--- src/rtl/lif_spike_encoder.sv ---
// Threshold/fire/refractory controller for a LIF neuron with a timestamped event FIFO.
// Optional adaptive threshold enabled by defining LIF_SPIKE_ADAPTIVE_THRESH_EN.
module lif_spike_encoder #(
  parameter int unsigned WIDTH          = 8,
  parameter int unsigned TS_WIDTH       = 8,
  parameter int unsigned FIFO_DEPTH     = 4,
  parameter int unsigned THRESH_DEFAULT = 128,
  parameter int unsigned REFRAC_DEFAULT = 2
) (
  input  logic                clk,
  input  logic                reset_n,
  input  logic [WIDTH-1:0]    state,
  input  logic                cfg_we,
  input  logic [WIDTH-1:0]    cfg_threshold,
  input  logic [3:0]          cfg_refrac,
  output logic                spike,
  output logic                refractory,
  output logic                ev_valid,
  input  logic                ev_ready,
  output logic [TS_WIDTH-1:0] ev_ts,
  output logic                overflow
);

  localparam int unsigned PTR_W = (FIFO_DEPTH > 1) ? $clog2(FIFO_DEPTH) : 1;
  localparam int unsigned CNT_W = PTR_W + 1;

  typedef enum logic [1:0] {
    ST_INTEG  = 2'd0,
    ST_FIRE   = 2'd1,
    ST_REFRAC = 2'd2
  } fsm_e;

  fsm_e                fsm_q, fsm_d;
  logic [3:0]          cnt_q, cnt_d;
  logic [WIDTH-1:0]    threshold_q, threshold_d;
  logic [3:0]          refrac_len_q, refrac_len_d;
  logic [TS_WIDTH-1:0] ts_q;
  logic                spike_q, spike_d;
  logic                refrac_q, refrac_d;
  logic [WIDTH-1:0]    thr_eff_c;
  logic                cross_c;

  logic [TS_WIDTH-1:0] mem_q [FIFO_DEPTH];
  logic [TS_WIDTH-1:0] mem_d [FIFO_DEPTH];
  logic [PTR_W-1:0]    wr_ptr_q, wr_ptr_d;
  logic [PTR_W-1:0]    rd_ptr_q, rd_ptr_d;
  logic [CNT_W-1:0]    count_q, count_d;
  logic                ev_valid_q, ev_valid_d;
  logic [TS_WIDTH-1:0] ev_ts_q, ev_ts_d;
  logic                ovf_q, ovf_d;
  logic                push_req_c, push_ok_c, pop_c, full_c;

  assign cross_c = (state >= thr_eff_c);

  assign threshold_d  = cfg_we ? cfg_threshold : threshold_q;
  assign refrac_len_d = cfg_we ? cfg_refrac    : refrac_len_q;

`ifdef LIF_SPIKE_ADAPTIVE_THRESH_EN
  localparam logic [WIDTH-1:0] THR_MAX = '1;
  logic [WIDTH-1:0] thr_eff_q, thr_eff_d;

  // Raise by 8 on each fire (saturating), leak back toward the base when quiet.
  always_comb begin
    thr_eff_d = thr_eff_q;
    if (cfg_we) begin
      thr_eff_d = cfg_threshold;
    end else if (fsm_q == ST_FIRE) begin
      if (thr_eff_q > (THR_MAX - WIDTH'(8))) thr_eff_d = THR_MAX;
      else                                   thr_eff_d = thr_eff_q + WIDTH'(8);
    end else if ((fsm_q == ST_INTEG) && !cross_c && (thr_eff_q > threshold_q)) begin
      thr_eff_d = thr_eff_q - WIDTH'(1);
    end
  end

  always_ff @(posedge clk) begin
    if (!reset_n) thr_eff_q <= WIDTH'(THRESH_DEFAULT);
    else          thr_eff_q <= thr_eff_d;
  end

  assign thr_eff_c = thr_eff_q;
`else
  assign thr_eff_c = threshold_q;
`endif

  // FSM state register
  always_ff @(posedge clk) begin
    if (!reset_n) begin
      fsm_q <= ST_INTEG;
      cnt_q <= 4'd0;
    end else begin
      fsm_q <= fsm_d;
      cnt_q <= cnt_d;
    end
  end

  // FSM next state
  always_comb begin
    fsm_d = fsm_q;
    cnt_d = cnt_q;
    case (fsm_q)
      ST_INTEG: begin
        if (cross_c) fsm_d = ST_FIRE;
      end
      ST_FIRE: begin
        if (refrac_len_q != 4'd0) begin
          fsm_d = ST_REFRAC;
          cnt_d = refrac_len_q;
        end else begin
          fsm_d = ST_INTEG;
        end
      end
      ST_REFRAC: begin
        if (cnt_q <= 4'd1) fsm_d = ST_INTEG;
        else               cnt_d = cnt_q - 4'd1;
      end
      default: fsm_d = ST_INTEG;
    endcase
  end

  // Outputs decoded from the next state so they register alongside it
  always_comb begin
    spike_d  = 1'b0;
    refrac_d = 1'b0;
    spike_d  = (fsm_d == ST_FIRE);
    refrac_d = (fsm_d == ST_REFRAC);
  end

  // Event FIFO: push on the edge entering FIRE; full drops unless a pop frees a slot
  always_comb begin
    mem_d      = mem_q;
    wr_ptr_d   = wr_ptr_q;
    rd_ptr_d   = rd_ptr_q;
    ovf_d      = ovf_q;
    push_req_c = (fsm_q == ST_INTEG) && cross_c;
    full_c     = (count_q == CNT_W'(FIFO_DEPTH));
    pop_c      = ev_valid_q && ev_ready;
    push_ok_c  = push_req_c && (!full_c || pop_c);
    if (push_ok_c) begin
      mem_d[wr_ptr_q] = ts_q;
      wr_ptr_d        = wr_ptr_q + PTR_W'(1);
    end
    if (pop_c) rd_ptr_d = rd_ptr_q + PTR_W'(1);
    count_d    = count_q + CNT_W'(push_ok_c) - CNT_W'(pop_c);
    if (cfg_we) ovf_d = 1'b0;
    if (push_req_c && !push_ok_c) ovf_d = 1'b1;
    ev_valid_d = (count_d != '0);
    ev_ts_d    = ev_valid_d ? mem_d[rd_ptr_d] : ev_ts_q;
  end

  always_ff @(posedge clk) begin
    if (!reset_n) begin
      threshold_q  <= WIDTH'(THRESH_DEFAULT);
      refrac_len_q <= 4'(REFRAC_DEFAULT);
      ts_q         <= '0;
      spike_q      <= 1'b0;
      refrac_q     <= 1'b0;
      wr_ptr_q     <= '0;
      rd_ptr_q     <= '0;
      count_q      <= '0;
      ev_valid_q   <= 1'b0;
      ev_ts_q      <= '0;
      ovf_q        <= 1'b0;
    end else begin
      threshold_q  <= threshold_d;
      refrac_len_q <= refrac_len_d;
      ts_q         <= ts_q + TS_WIDTH'(1);
      spike_q      <= spike_d;
      refrac_q     <= refrac_d;
      wr_ptr_q     <= wr_ptr_d;
      rd_ptr_q     <= rd_ptr_d;
      count_q      <= count_d;
      ev_valid_q   <= ev_valid_d;
      ev_ts_q      <= ev_ts_d;
      ovf_q        <= ovf_d;
    end
  end

  // Storage needs no reset: contents are only visible through the pointers
  always_ff @(posedge clk) begin
    mem_q <= mem_d;
  end

  assign spike      = spike_q;
  assign refractory = refrac_q;
  assign ev_valid   = ev_valid_q;
  assign ev_ts      = ev_ts_q;
  assign overflow   = ovf_q;

endmodule

--- config.mk ---
export PLATFORM = ihp-sg13g2
export DESIGN_NAME = lif_spike_encoder
export DESIGN_NICKNAME = d
export VERILOG_FILES = /design/src/rtl/lif_spike_encoder.sv
export SDC_FILE = /design/constraint.sdc
export NUM_CORES = 1
export LEC_CHECK = 0
export ABC_CLOCK_PERIOD_IN_PS = 1700
export BUFFER_PORTS_ARGS = -buffer_cell sg13g2_buf_2
export CELL_PAD_IN_SITES_DETAIL_PLACEMENT = 1
export CELL_PAD_IN_SITES_GLOBAL_PLACEMENT = 1
export CORE_UTILIZATION = 45
export DETAILED_ROUTE_END_ITERATION = 10
export PLACE_DENSITY_LB_ADDON = 0.15
export SETUP_SLACK_MARGIN = 0.02
export SYNTH_ARGS = -nofsm -noshare
export SYNTH_HDL_FRONTEND = slang
export SYNTH_SLANG_ARGS = --single-unit
--- constraint.sdc ---
create_clock -name clk -period 1.7 [get_ports clk]
set_input_delay 0.085 -clock clk [delete_from_list [all_inputs] [get_ports clk]]
set_output_delay 0.085 -clock clk [all_outputs]
set_load 0.005 [all_outputs]
==> results of run 1 <==
per-layer routing:
metal   wire length [µm]  track usage  share of wire  vias up
Metal4               263      0.00142          0.019        0
Metal3              5510        0.109           0.39       51
Metal1                 -            -              -     1804
Metal5                 0            0              0        -
Metal2              8240        0.218           0.59     1500
through the flow:
| step | util | setup WS (ns) | setup TNS (ns) |
|---|---|---|---|
| 2_1_floorplan | - | 0.303 | 0 |
| 3_3_place_gp | 0.527 | 0.0330 | 0 |
| 3_5_place_dp | 0.527 | 0.00322 | 0 |
| 4_1_cts | 0.574 | 0.0512 | 0 |
| 5_1_grt | 0.579 | -0.0218 | -0.0496 |
| 6_report | 0.579 | 0.105 | 0 |
power by group:
part	switching [mW]	internal, mW	total, mW
Sequential	0.117	2.73	2.85
Clock	0.474	0.718	1.19
Combinational	0.535	0.422	0.957
registers in the layout (all words and copies together) (netlist names):
register	flops
refrac_len_q	4
fsm_q	1
ev_valid	1
spike	1
ev_ts	8
wr_ptr_q	2
cnt_q	4
mem_q	32
thr_eff_c	8
overflow	1
count_q	3
rd_ptr_q	2
ts_q	8
cells in the final DEF (no fill, tap or decap), types with 2 or more instances in the layout:
master | synthesis | layout
nor2b_1 | 5 | 5
nand3b_1 | 17 | 17
nor3_1 | 6 | 6
a22oi_1 | 13 | 13
buf_8 | 1 | 17
nand4_1 | 15 | 15
or2_1 | 2 | 2
inv_1 | 12 | 17
nor2_1 | 42 | 42
buf_1 | 13 | 37
o21ai_1 | 48 | 48
and4_1 | 2 | 2
a21o_1 | 3 | 3
inv_2 | 5 | 5
dlygate4sd3_1 | 0 | 16
tiehi | 1 | 75
a21oi_2 | 8 | 8
buf_2 | 12 | 43
mux2_1 | 2 | 2
xor2_1 | 4 | 4
dfrbpq_1 | 75 | 75
nand2_1 | 62 | 62
and3_1 | 2 | 2
xnor2_1 | 12 | 12
a21oi_1 | 35 | 35
buf_4 | 0 | 4
and2_1 | 8 | 8
nand2b_1 | 14 | 14
nand3_1 | 9 | 9
logic make-up after synthesis:
kind of cell | synth area share
AOI/OAI and AO/OA | 0.152
other | 0.00104
xor gates and xnor gates | 0.0332
muxes | 0.00519
buffers and inverters | 0.0469
DFF | 0.525
and+or+nand+nor | 0.237
critical path: stages, from the launching register on:
cell	delay [ns]
dfrbpq_1	0.20
xor2_1	0.12
nor3_2	0.07
a221oi_1	0.08
o21ai_1	0.18
buf_2	0.15
nand4_1	0.20
buf_2	0.17
a22oi_1	0.12
a21oi_1	0.11
a21oi_2	0.07
path summary, 6_finish.rpt:
| check | from | to | slack, ns | depth (start not counted) |
|---|---|---|---|---|
| max | thr_eff_c[2]$_SDFFE_PN0P_ | ev_ts[2]$_SDFFE_PN0P_ | 0.10 | 10 |
| min | cfg_we | thr_eff_c[0]$_SDFFE_PN0P_ | 0.08 | 4 |
| max reg2reg | thr_eff_c[2]$_SDFFE_PN0P_ | ev_ts[2]$_SDFFE_PN0P_ | 0.10 | 10 |
| min reg2reg | mem_q[23]$_DFF_P_ | mem_q[23]$_DFF_P_ | 0.29 | 2 |
layout make-up:
type / instances / area share
sequential: 75 / 0.422
inverter: 17 / 0.0117
clock inverter: 5 / 0.00312
multi-input combinational: 315 / 0.343
clock buffer: 17 / 0.0450
tie: 75 / 0.0625
timing repair buffer: 100 / 0.113
repair_timing:
| action | in CTS | in global routing |
|---|---|---|
| setup endpoints to repair | 3 | 22 |
| setup buffers | 2 | 8 |
| pin swaps | 1 | 4 |
| hold buffers | 16 | 0 |
| cloned | 0 | 0 |
| endpoints found under the hold margin | 14 | 0 |
| gates resized for setup | 0 | 6 |
==> qor.yml, run 1 <==
die_h_um: 160
synth.largest_area_cell: "dfrbpq_1"
ctsHtreeMaxLevel: 4
drv_fanout: 1
synth_area_leaders: "dfrbpq_1, nand2_1, o21ai_1, a21oi_1, nor2_1"
cp.required_ns: 1.92
port_buffers: 35
ir_drop_mv: 7.92
status: "finished with violations"
placed_area_um2: 7930
gp_congestion: 0.504
cts-root-buf: "buf_4"
start_util: 0.465
grt_pass1_vias: 3609
cts_buffers: 17
path_clk_slew_ns: 0.03
synthTopCellsByCount: "dfrbpq_1, nand2_1, o21ai_1"
synth_area_per_cell_um2: 16.1
ys.flop_type: "dfrbpq_1"
core_um2: 15000
netlist_instances: 434
place_inst: 556
cts_num_sinks: 75
dr.pass1.iters: 4
synth_warnings: 1
slew_headroom: 0.862
startpoint_type: "flop"
diodes: 0
worst-path-max-fanout: 6
max-cap-violations: 0
yosysTopAreaCellShare: 0.525
worstMarginPinSlew_ns: 0.346
io_pins: 36
avgRoutedWirePerCell_um: 23.2
hold_path.class: "primary input to flop"
drt_iter0_drc: 186
regArea_um2: 3670
fmax_mhz: 627
fin_cells: 604
min_period_ns: 1.60
ys_ff_latch: 75
netlist_area_um2: 7000
synth_most_common_cell: "dfrbpq_1"
grt_first_pass_wirelength_um: 23000
drcViolationCount: 0
setup_viol: 0
fp.dieW_um: 160
yosysSeqAreaShare: 0.525
final_cell_area_um2: 8710
n_fill_cell: 1023
clk_latency_ns: 0.34
holdWs_ns: 0.0785
totalWireLength_um: 14000
synth_cell_types: 33
route.vias.total: 3355
total_leakage_power_nw: 381
grtUsageTotal: 0.0787
grt_max_degree: 17
hpwl_um: 10500
viasPerCell: 5.55
crit_arrival_ns: 1.81
cts_tree: "done"
worst-setup-path-type: "flop to flop"
fin_total_pwr_mw: 5.00
skew_ns: 0.00391
failed_checks: "max-fanout violations"
hold_viol: 0
grt_overflow_total: 0
nWellTaps: 0
fp.dieArea_um2: 25500
multi_input_comb_area_um2: 2990
end_kind: "flop"
syn2layout_area_growth_pct: 24.5
cts_buffer_depth: 2
drtAntennaViolNets: 0
grt_antenna_before_repair: 0
power_density_nw_per_um2: 573
drive_above_1_share: 0.132
post-route-period-util: 0.938
core.rowCount: 32
fin_nets: 625
final_max_slew_viol_count: 0
(Power assumes the default switching activity.)
==> run 2: changes to the inputs <==
--- a/config.mk
+++ b/config.mk
@@ -9,10 +9,12 @@
 export BUFFER_PORTS_ARGS = -buffer_cell sg13g2_buf_2
 export CELL_PAD_IN_SITES_DETAIL_PLACEMENT = 1
 export CELL_PAD_IN_SITES_GLOBAL_PLACEMENT = 1
+export CORE_MARGIN = 22
 export CORE_UTILIZATION = 45
 export DETAILED_ROUTE_END_ITERATION = 10
 export PLACE_DENSITY_LB_ADDON = 0.15
 export SETUP_SLACK_MARGIN = 0.02
+export SLEW_MARGIN = 20
 export SYNTH_ARGS = -nofsm -noshare
 export SYNTH_HDL_FRONTEND = slang
 export SYNTH_SLANG_ARGS = --single-unit
==> run 2 against run 1 <==
Compared with the run above: the run still ends with max-fanout violations unresolved; sequential share of layout area is essentially flat; register-to-register slack improved by 0.03 ns; total power is essentially flat; critical path depth did not move; worst hold slack lost 0.051 ns; routed wire length increased by 2.8%; utilization is essentially flat; clock skew rose by 0.0014 ns; clock power hardly changed; global-route usage decreased by 0.77 points; via count shrank 0.51%; critical path type unchanged.
==> qor.yml, run 2 (synthesized netlist as in run 1, its figures left out) <==
fin_nets: 625
hold_viol: 0
io_pins: 36
max-cap-violations: 0
top_register: "mem_q"
route.vias.total: 3338
gp_congestion: 0.535
cts_tree: "done"
r2r_start: "thr_eff_c[2]$_SDFFE_PN0P_"
power_density_nw_per_um2: 574
whs_endpoint: "refrac_len_q[1]$_SDFFE_PN1P_"
drtAntennaViolNets: 0
dr.pass1.iters: 4
crit_chain: "xor2_1 > nor3_2 > a221oi_1 > o21ai_1 > buf_2 > nand4_1 > buf_2 > buf_1 > buf_1 > o21ai_1"
hold_start: "cfg_we"
nWellTaps: 0
path_clk_slew_ns: 0.03
r2r-end: "mem_q[2]$_DFF_P_"
skew_ns: 0.00530
min_period_ns: 1.57
grt_antenna_before_repair: 0
final_cell_area_um2: 8710
worst-path-max-fanout: 8
largest_reg_flops: 32
setup_viol: 0
cp.required_ns: 1.90
ctsHtreeMaxLevel: 4
ir_drop_mv: 8.27
core.rowCount: 32
end_kind: "flop"
drt_iter0_drc: 132
slew_headroom: 0.856
failed_checks: "max-fanout violations"
cpPeakStageDelay_ns: 0.20
syn2layout_area_growth_pct: 24.5
cts-root-buf: "buf_4"
hpwl_um: 10800
reg2reg_slack_ns: 0.13
core_um2: 15000
viasPerCell: 5.53
drcViolationCount: 0
fp.dieW_um: 169
start_util: 0.465
grt_pass1_vias: 3568
crit_arrival_ns: 1.77
rsz0062_at_grt: "yes"
drv_fanout: 1
avgRoutedWirePerCell_um: 23.8
final_core_util: 0.579
post-route-period-util: 0.922
grtUsageTotal: 0.0711
hold-path-cell-count: 3
status: "finished with violations"
diodes: 0
clk_latency_ns: 0.33
r2r_cells: 10
drive_above_1_share: 0.132
final_max_slew_viol_count: 0
fmax_mhz: 638
die_h_um: 169
port_buffers: 35
slowest_stage: "dfrbpq_1"
placed_area_um2: 7920
hold_path.class: "primary input to flop"
total_leakage_power_nw: 380
totalWireLength_um: 14400
most-common-layout-cells: "dfrbpq_1, tiehi, nand2_1"
grt_first_pass_wirelength_um: 22900
grt_overflow_total: 0
cts_buffer_depth: 2
startpoint_type: "flop"
cts_buffers: 17
worstMarginPinSlew_ns: 0.360
setup_ws_ns: 0.132
cts_num_sinks: 75
dpl_worst_slack_ns: -0.0323
fin_total_pwr_mw: 5.00
fp.dieArea_um2: 28500
grt_max_degree: 17
worst-setup-path-type: "flop to flop"
==> run 2: cell count changes in the layout (fill, tap and decap cells not counted) <==
cell,delta
and4_1,-1
dlygate4sd3_1,+1
buf_2,+1
buf_4,-2
and4_2,+1
==> run 2: critical path, delay by kind of cell (launching register included) <==
family / cells / cell delay (ns)
DFF: 1 / 0.20
xor gates and xnor gates: 1 / 0.12
AOI/OAI and AO/OA: 3 / 0.36
buffers and inverters: 4 / 0.51
and+or+nand+nor: 2 / 0.24
==> run 2: layer usage <==
layer,up-vias,share of wire,routed length (µm),global-route usage
Metal1,1806,-,-,-
Metal3,32,0.40,5780,0.104
Metal2,1500,0.59,8510,0.190
Metal4,0,0.0081,117,0.000638
Metal5,-,0,0,0
==> run 2: how the worst max path moves through the flow <==
stage	startpoint	to	slack [ns]
3_3_place_gp	thr_eff_c[2]$_SDFFE_PN0P_	ev_ts[2]$_SDFFE_PN0P_	-0.01
2_1_floorplan	thr_eff_c[2]$_SDFFE_PN0P_	ev_ts[1]$_SDFFE_PN0P_	0.30
4_1_cts	thr_eff_c[2]$_SDFFE_PN0P_	mem_q[19]$_DFF_P_	0.03
6_report	thr_eff_c[2]$_SDFFE_PN0P_	mem_q[2]$_DFF_P_	0.13
5_1_grt	ev_valid$_SDFF_PN0_	ev_ts[7]$_SDFFE_PN0P_	-0.002
3_5_place_dp	thr_eff_c[2]$_SDFFE_PN0P_	ev_ts[2]$_SDFFE_PN0P_	-0.03
==> run 2: power breakdown <==
group	internal (mW)	switching, mW
registers	2.73	0.121
clock network	0.717	0.472
logic	0.416	0.541
==> run 2: final cells by class <==
class	instances	area [µm²]
Clock buffer	17	392
Inverter	17	102
Multi-Input combinational cell	315	2990
Sequential cell	75	3670
Timing Repair Buffer	100	983
Tie cell	75	544
Clock inverter	5	27.2
Fill cell	1033	6330
==> run 2: metrics by stage <==
step,std cells,hold slack [ns],setup TNS (ns)
detailed placement,555,0.263,-0.115
CTS,596,0.0192,0
global route,604,0.0263,-0.00182
floorplan,508,0.182,0
global placement,555,0.257,-0.0286
finish,604,0.0272,0
==> run 2: repair_timing <==
action                     CTS  global route
gates resized for setup      0             7
hold endpoints to repair    15             0
pin swaps                    2             4
setup endpoints to repair   10            21
setup buffers                2             8
hold buffers                17             0
==> run 3: changes to the inputs <==
--- a/config.mk
+++ b/config.mk
@@ -12,6 +12,7 @@
 export CORE_MARGIN = 22
 export CORE_UTILIZATION = 45
 export DETAILED_ROUTE_END_ITERATION = 10
+export MAX_ROUTING_LAYER = Metal4
 export PLACE_DENSITY_LB_ADDON = 0.15
 export SETUP_SLACK_MARGIN = 0.02
 export SLEW_MARGIN = 20
==> run 3 against run 2 <==
Compared with the run above: the flow still finishes with violations (max-fanout violations); non-clock buffer count is the same; maximum frequency shrank 0.85%; first-iteration DRC count fell by 7.6%; count of clock-buffer cells in the layout is the same; die area stayed put; flip-flop and latch count unchanged; cell area unchanged; critical path type unchanged; critical endpoint is now mem_q[3]$_DFF_P_; largest power group unchanged.
==> qor.yml, run 3 (synthesized netlist as in run 1, its figures left out) <==
io_pins: 36
avgRoutedWirePerCell_um: 23.8
nWellTaps: 0
n_fill_cell: 1033
start_util: 0.465
dr.pass1.iters: 4
cts-root-buf: "buf_4"
power_density_nw_per_um2: 574
path_clk_slew_ns: 0.03
grt_pass1_vias: 3582
die_h_um: 169
status: "finished with violations"
syn2layout_area_growth_pct: 24.5
holdWs_ns: 0.0317
fin_cells: 604
place_inst: 555
grt_max_degree: 17
max-cap-violations: 0
worst-setup-path-type: "flop to flop"
largest_reg_flops: 32
hold_path.class: "primary input to flop"
fin_total_pwr_mw: 5.00
min_period_ns: 1.58
crit_arrival_ns: 1.78
hold_viol: 0
cts_buffer_depth: 2
fin_nets: 625
worst-path-max-fanout: 8
fp.dieArea_um2: 28500
ctsHtreeMaxLevel: 4
fp.dieW_um: 169
failed_checks: "max-fanout violations"
cpPeakStageDelay_ns: 0.20
drive_above_1_share: 0.132
final_max_slew_viol_count: 0
worstMarginPinSlew_ns: 0.367
core_um2: 15000
cts_tree: "done"
drcViolationCount: 0
cts_num_sinks: 75
total_leakage_power_nw: 380
core.rowCount: 32
wl_metal2_um: 8290
placed_area_um2: 7920
drt_iter0_drc: 122
skew_ns: 0.00614
ir_drop_mv: 8.27
cp.required_ns: 1.90
end_kind: "flop"
diodes: 0
crit_chain: "xor2_1 > nor3_2 > a221oi_1 > o21ai_1 > buf_2 > nand4_1 > buf_2 > buf_1 > buf_1 > o21ai_1"
grt_antenna_before_repair: 0
hpwl_um: 10800
grt_overflow_total: 0
dr_wl_metal3_um: 5810
top_register: "mem_q"
metal4WireLength_um: 304
port_buffers: 35
fmax_mhz: 633
grtUsageTotal: 0.0986
slowest_stage: "dfrbpq_1"
route.vias.total: 3361
post-route-period-util: 0.930
most-common-layout-cells: "dfrbpq_1, tiehi, nand2_1"
cts_buffers: 17
slew_headroom: 0.854
setup_viol: 0
drv_fanout: 1
grt_first_pass_wirelength_um: 23000
startpoint_type: "flop"
clk_latency_ns: 0.33
gp_congestion: 0.643
totalWireLength_um: 14400
viasPerCell: 5.56
final_cell_area_um2: 8710
drtAntennaViolNets: 0
[run 3: cell counts in the layout (fill, tap and decap cells not counted)]
No cell type changed its count.
[run 3: what timing repair did]
action | in CTS | in global routing
setup buffers | 2 | 8
endpoints found under the hold margin | 15 | 0
hold buffers | 17 | 0
endpoints found under the setup margin | 10 | 21
pin swaps | 2 | 4
gates resized for setup | 0 | 7
[run 3: metal layers]
| metal | up-vias | part of all wire | global-route usage |
|---|---|---|---|
| Metal2 | 1515 | 0.58 | 0.190 |
| Metal3 | 41 | 0.40 | 0.103 |
| Metal1 | 1805 | - | - |
| Metal5 | - | 0 | - |
| Metal4 | 0 | 0.021 | 0.000638 |
[run 3: worst paths after layout]
path | from | endpoint | slack (ns) | depth (start not counted)
worst min-delay path | cfg_we | refrac_len_q[1]$_SDFFE_PN1P_ | 0.03 | 3
worst min register to register | mem_q[29]$_DFF_P_ | mem_q[29]$_DFF_P_ | 0.29 | 2
worst max-delay path | thr_eff_c[2]$_SDFFE_PN0P_ | mem_q[3]$_DFF_P_ | 0.12 | 10
worst max register to register | thr_eff_c[2]$_SDFFE_PN0P_ | mem_q[3]$_DFF_P_ | 0.12 | 10
[run 3: critical path, delay by kind of cell (launching register included)]
| kind | cells | cell delay [ns] |
|---|---|---|
| AOI/OAI and AO/OA | 3 | 0.37 |
| and+or+nand+nor | 2 | 0.25 |
| xor gates and xnor gates | 1 | 0.12 |
| buffers and inverters | 4 | 0.51 |
| DFF | 1 | 0.20 |
[run 3: power breakdown]
group          switching, mW  internal (mW)
registers              0.120           2.73
clock network          0.468          0.717
logic                  0.543          0.416
total                   1.13           3.86
[run 3: stage by stage]
step | worst slack, ns | util | setup TNS (ns)
5_1_grt | -0.00577 | 0.579 | -0.00868
6_report | 0.119 | 0.579 | 0
4_1_cts | 0.0282 | 0.574 | 0
3_5_place_dp | -0.0323 | 0.527 | -0.115
2_1_floorplan | 0.303 | - | 0
3_3_place_gp | -0.0133 | 0.527 | -0.0286
[run 3: final cells by class]
class | instances | area, µm² | share of cell area
clock inverter | 5 | 27.2 | 0.00312
inverter | 17 | 102 | 0.0117
multi-input combinational | 315 | 2990 | 0.343
clock buffer | 17 | 392 | 0.0450
timing repair buffer | 100 | 983 | 0.113
sequential | 75 | 3670 | 0.422
tie | 75 | 544 | 0.0625
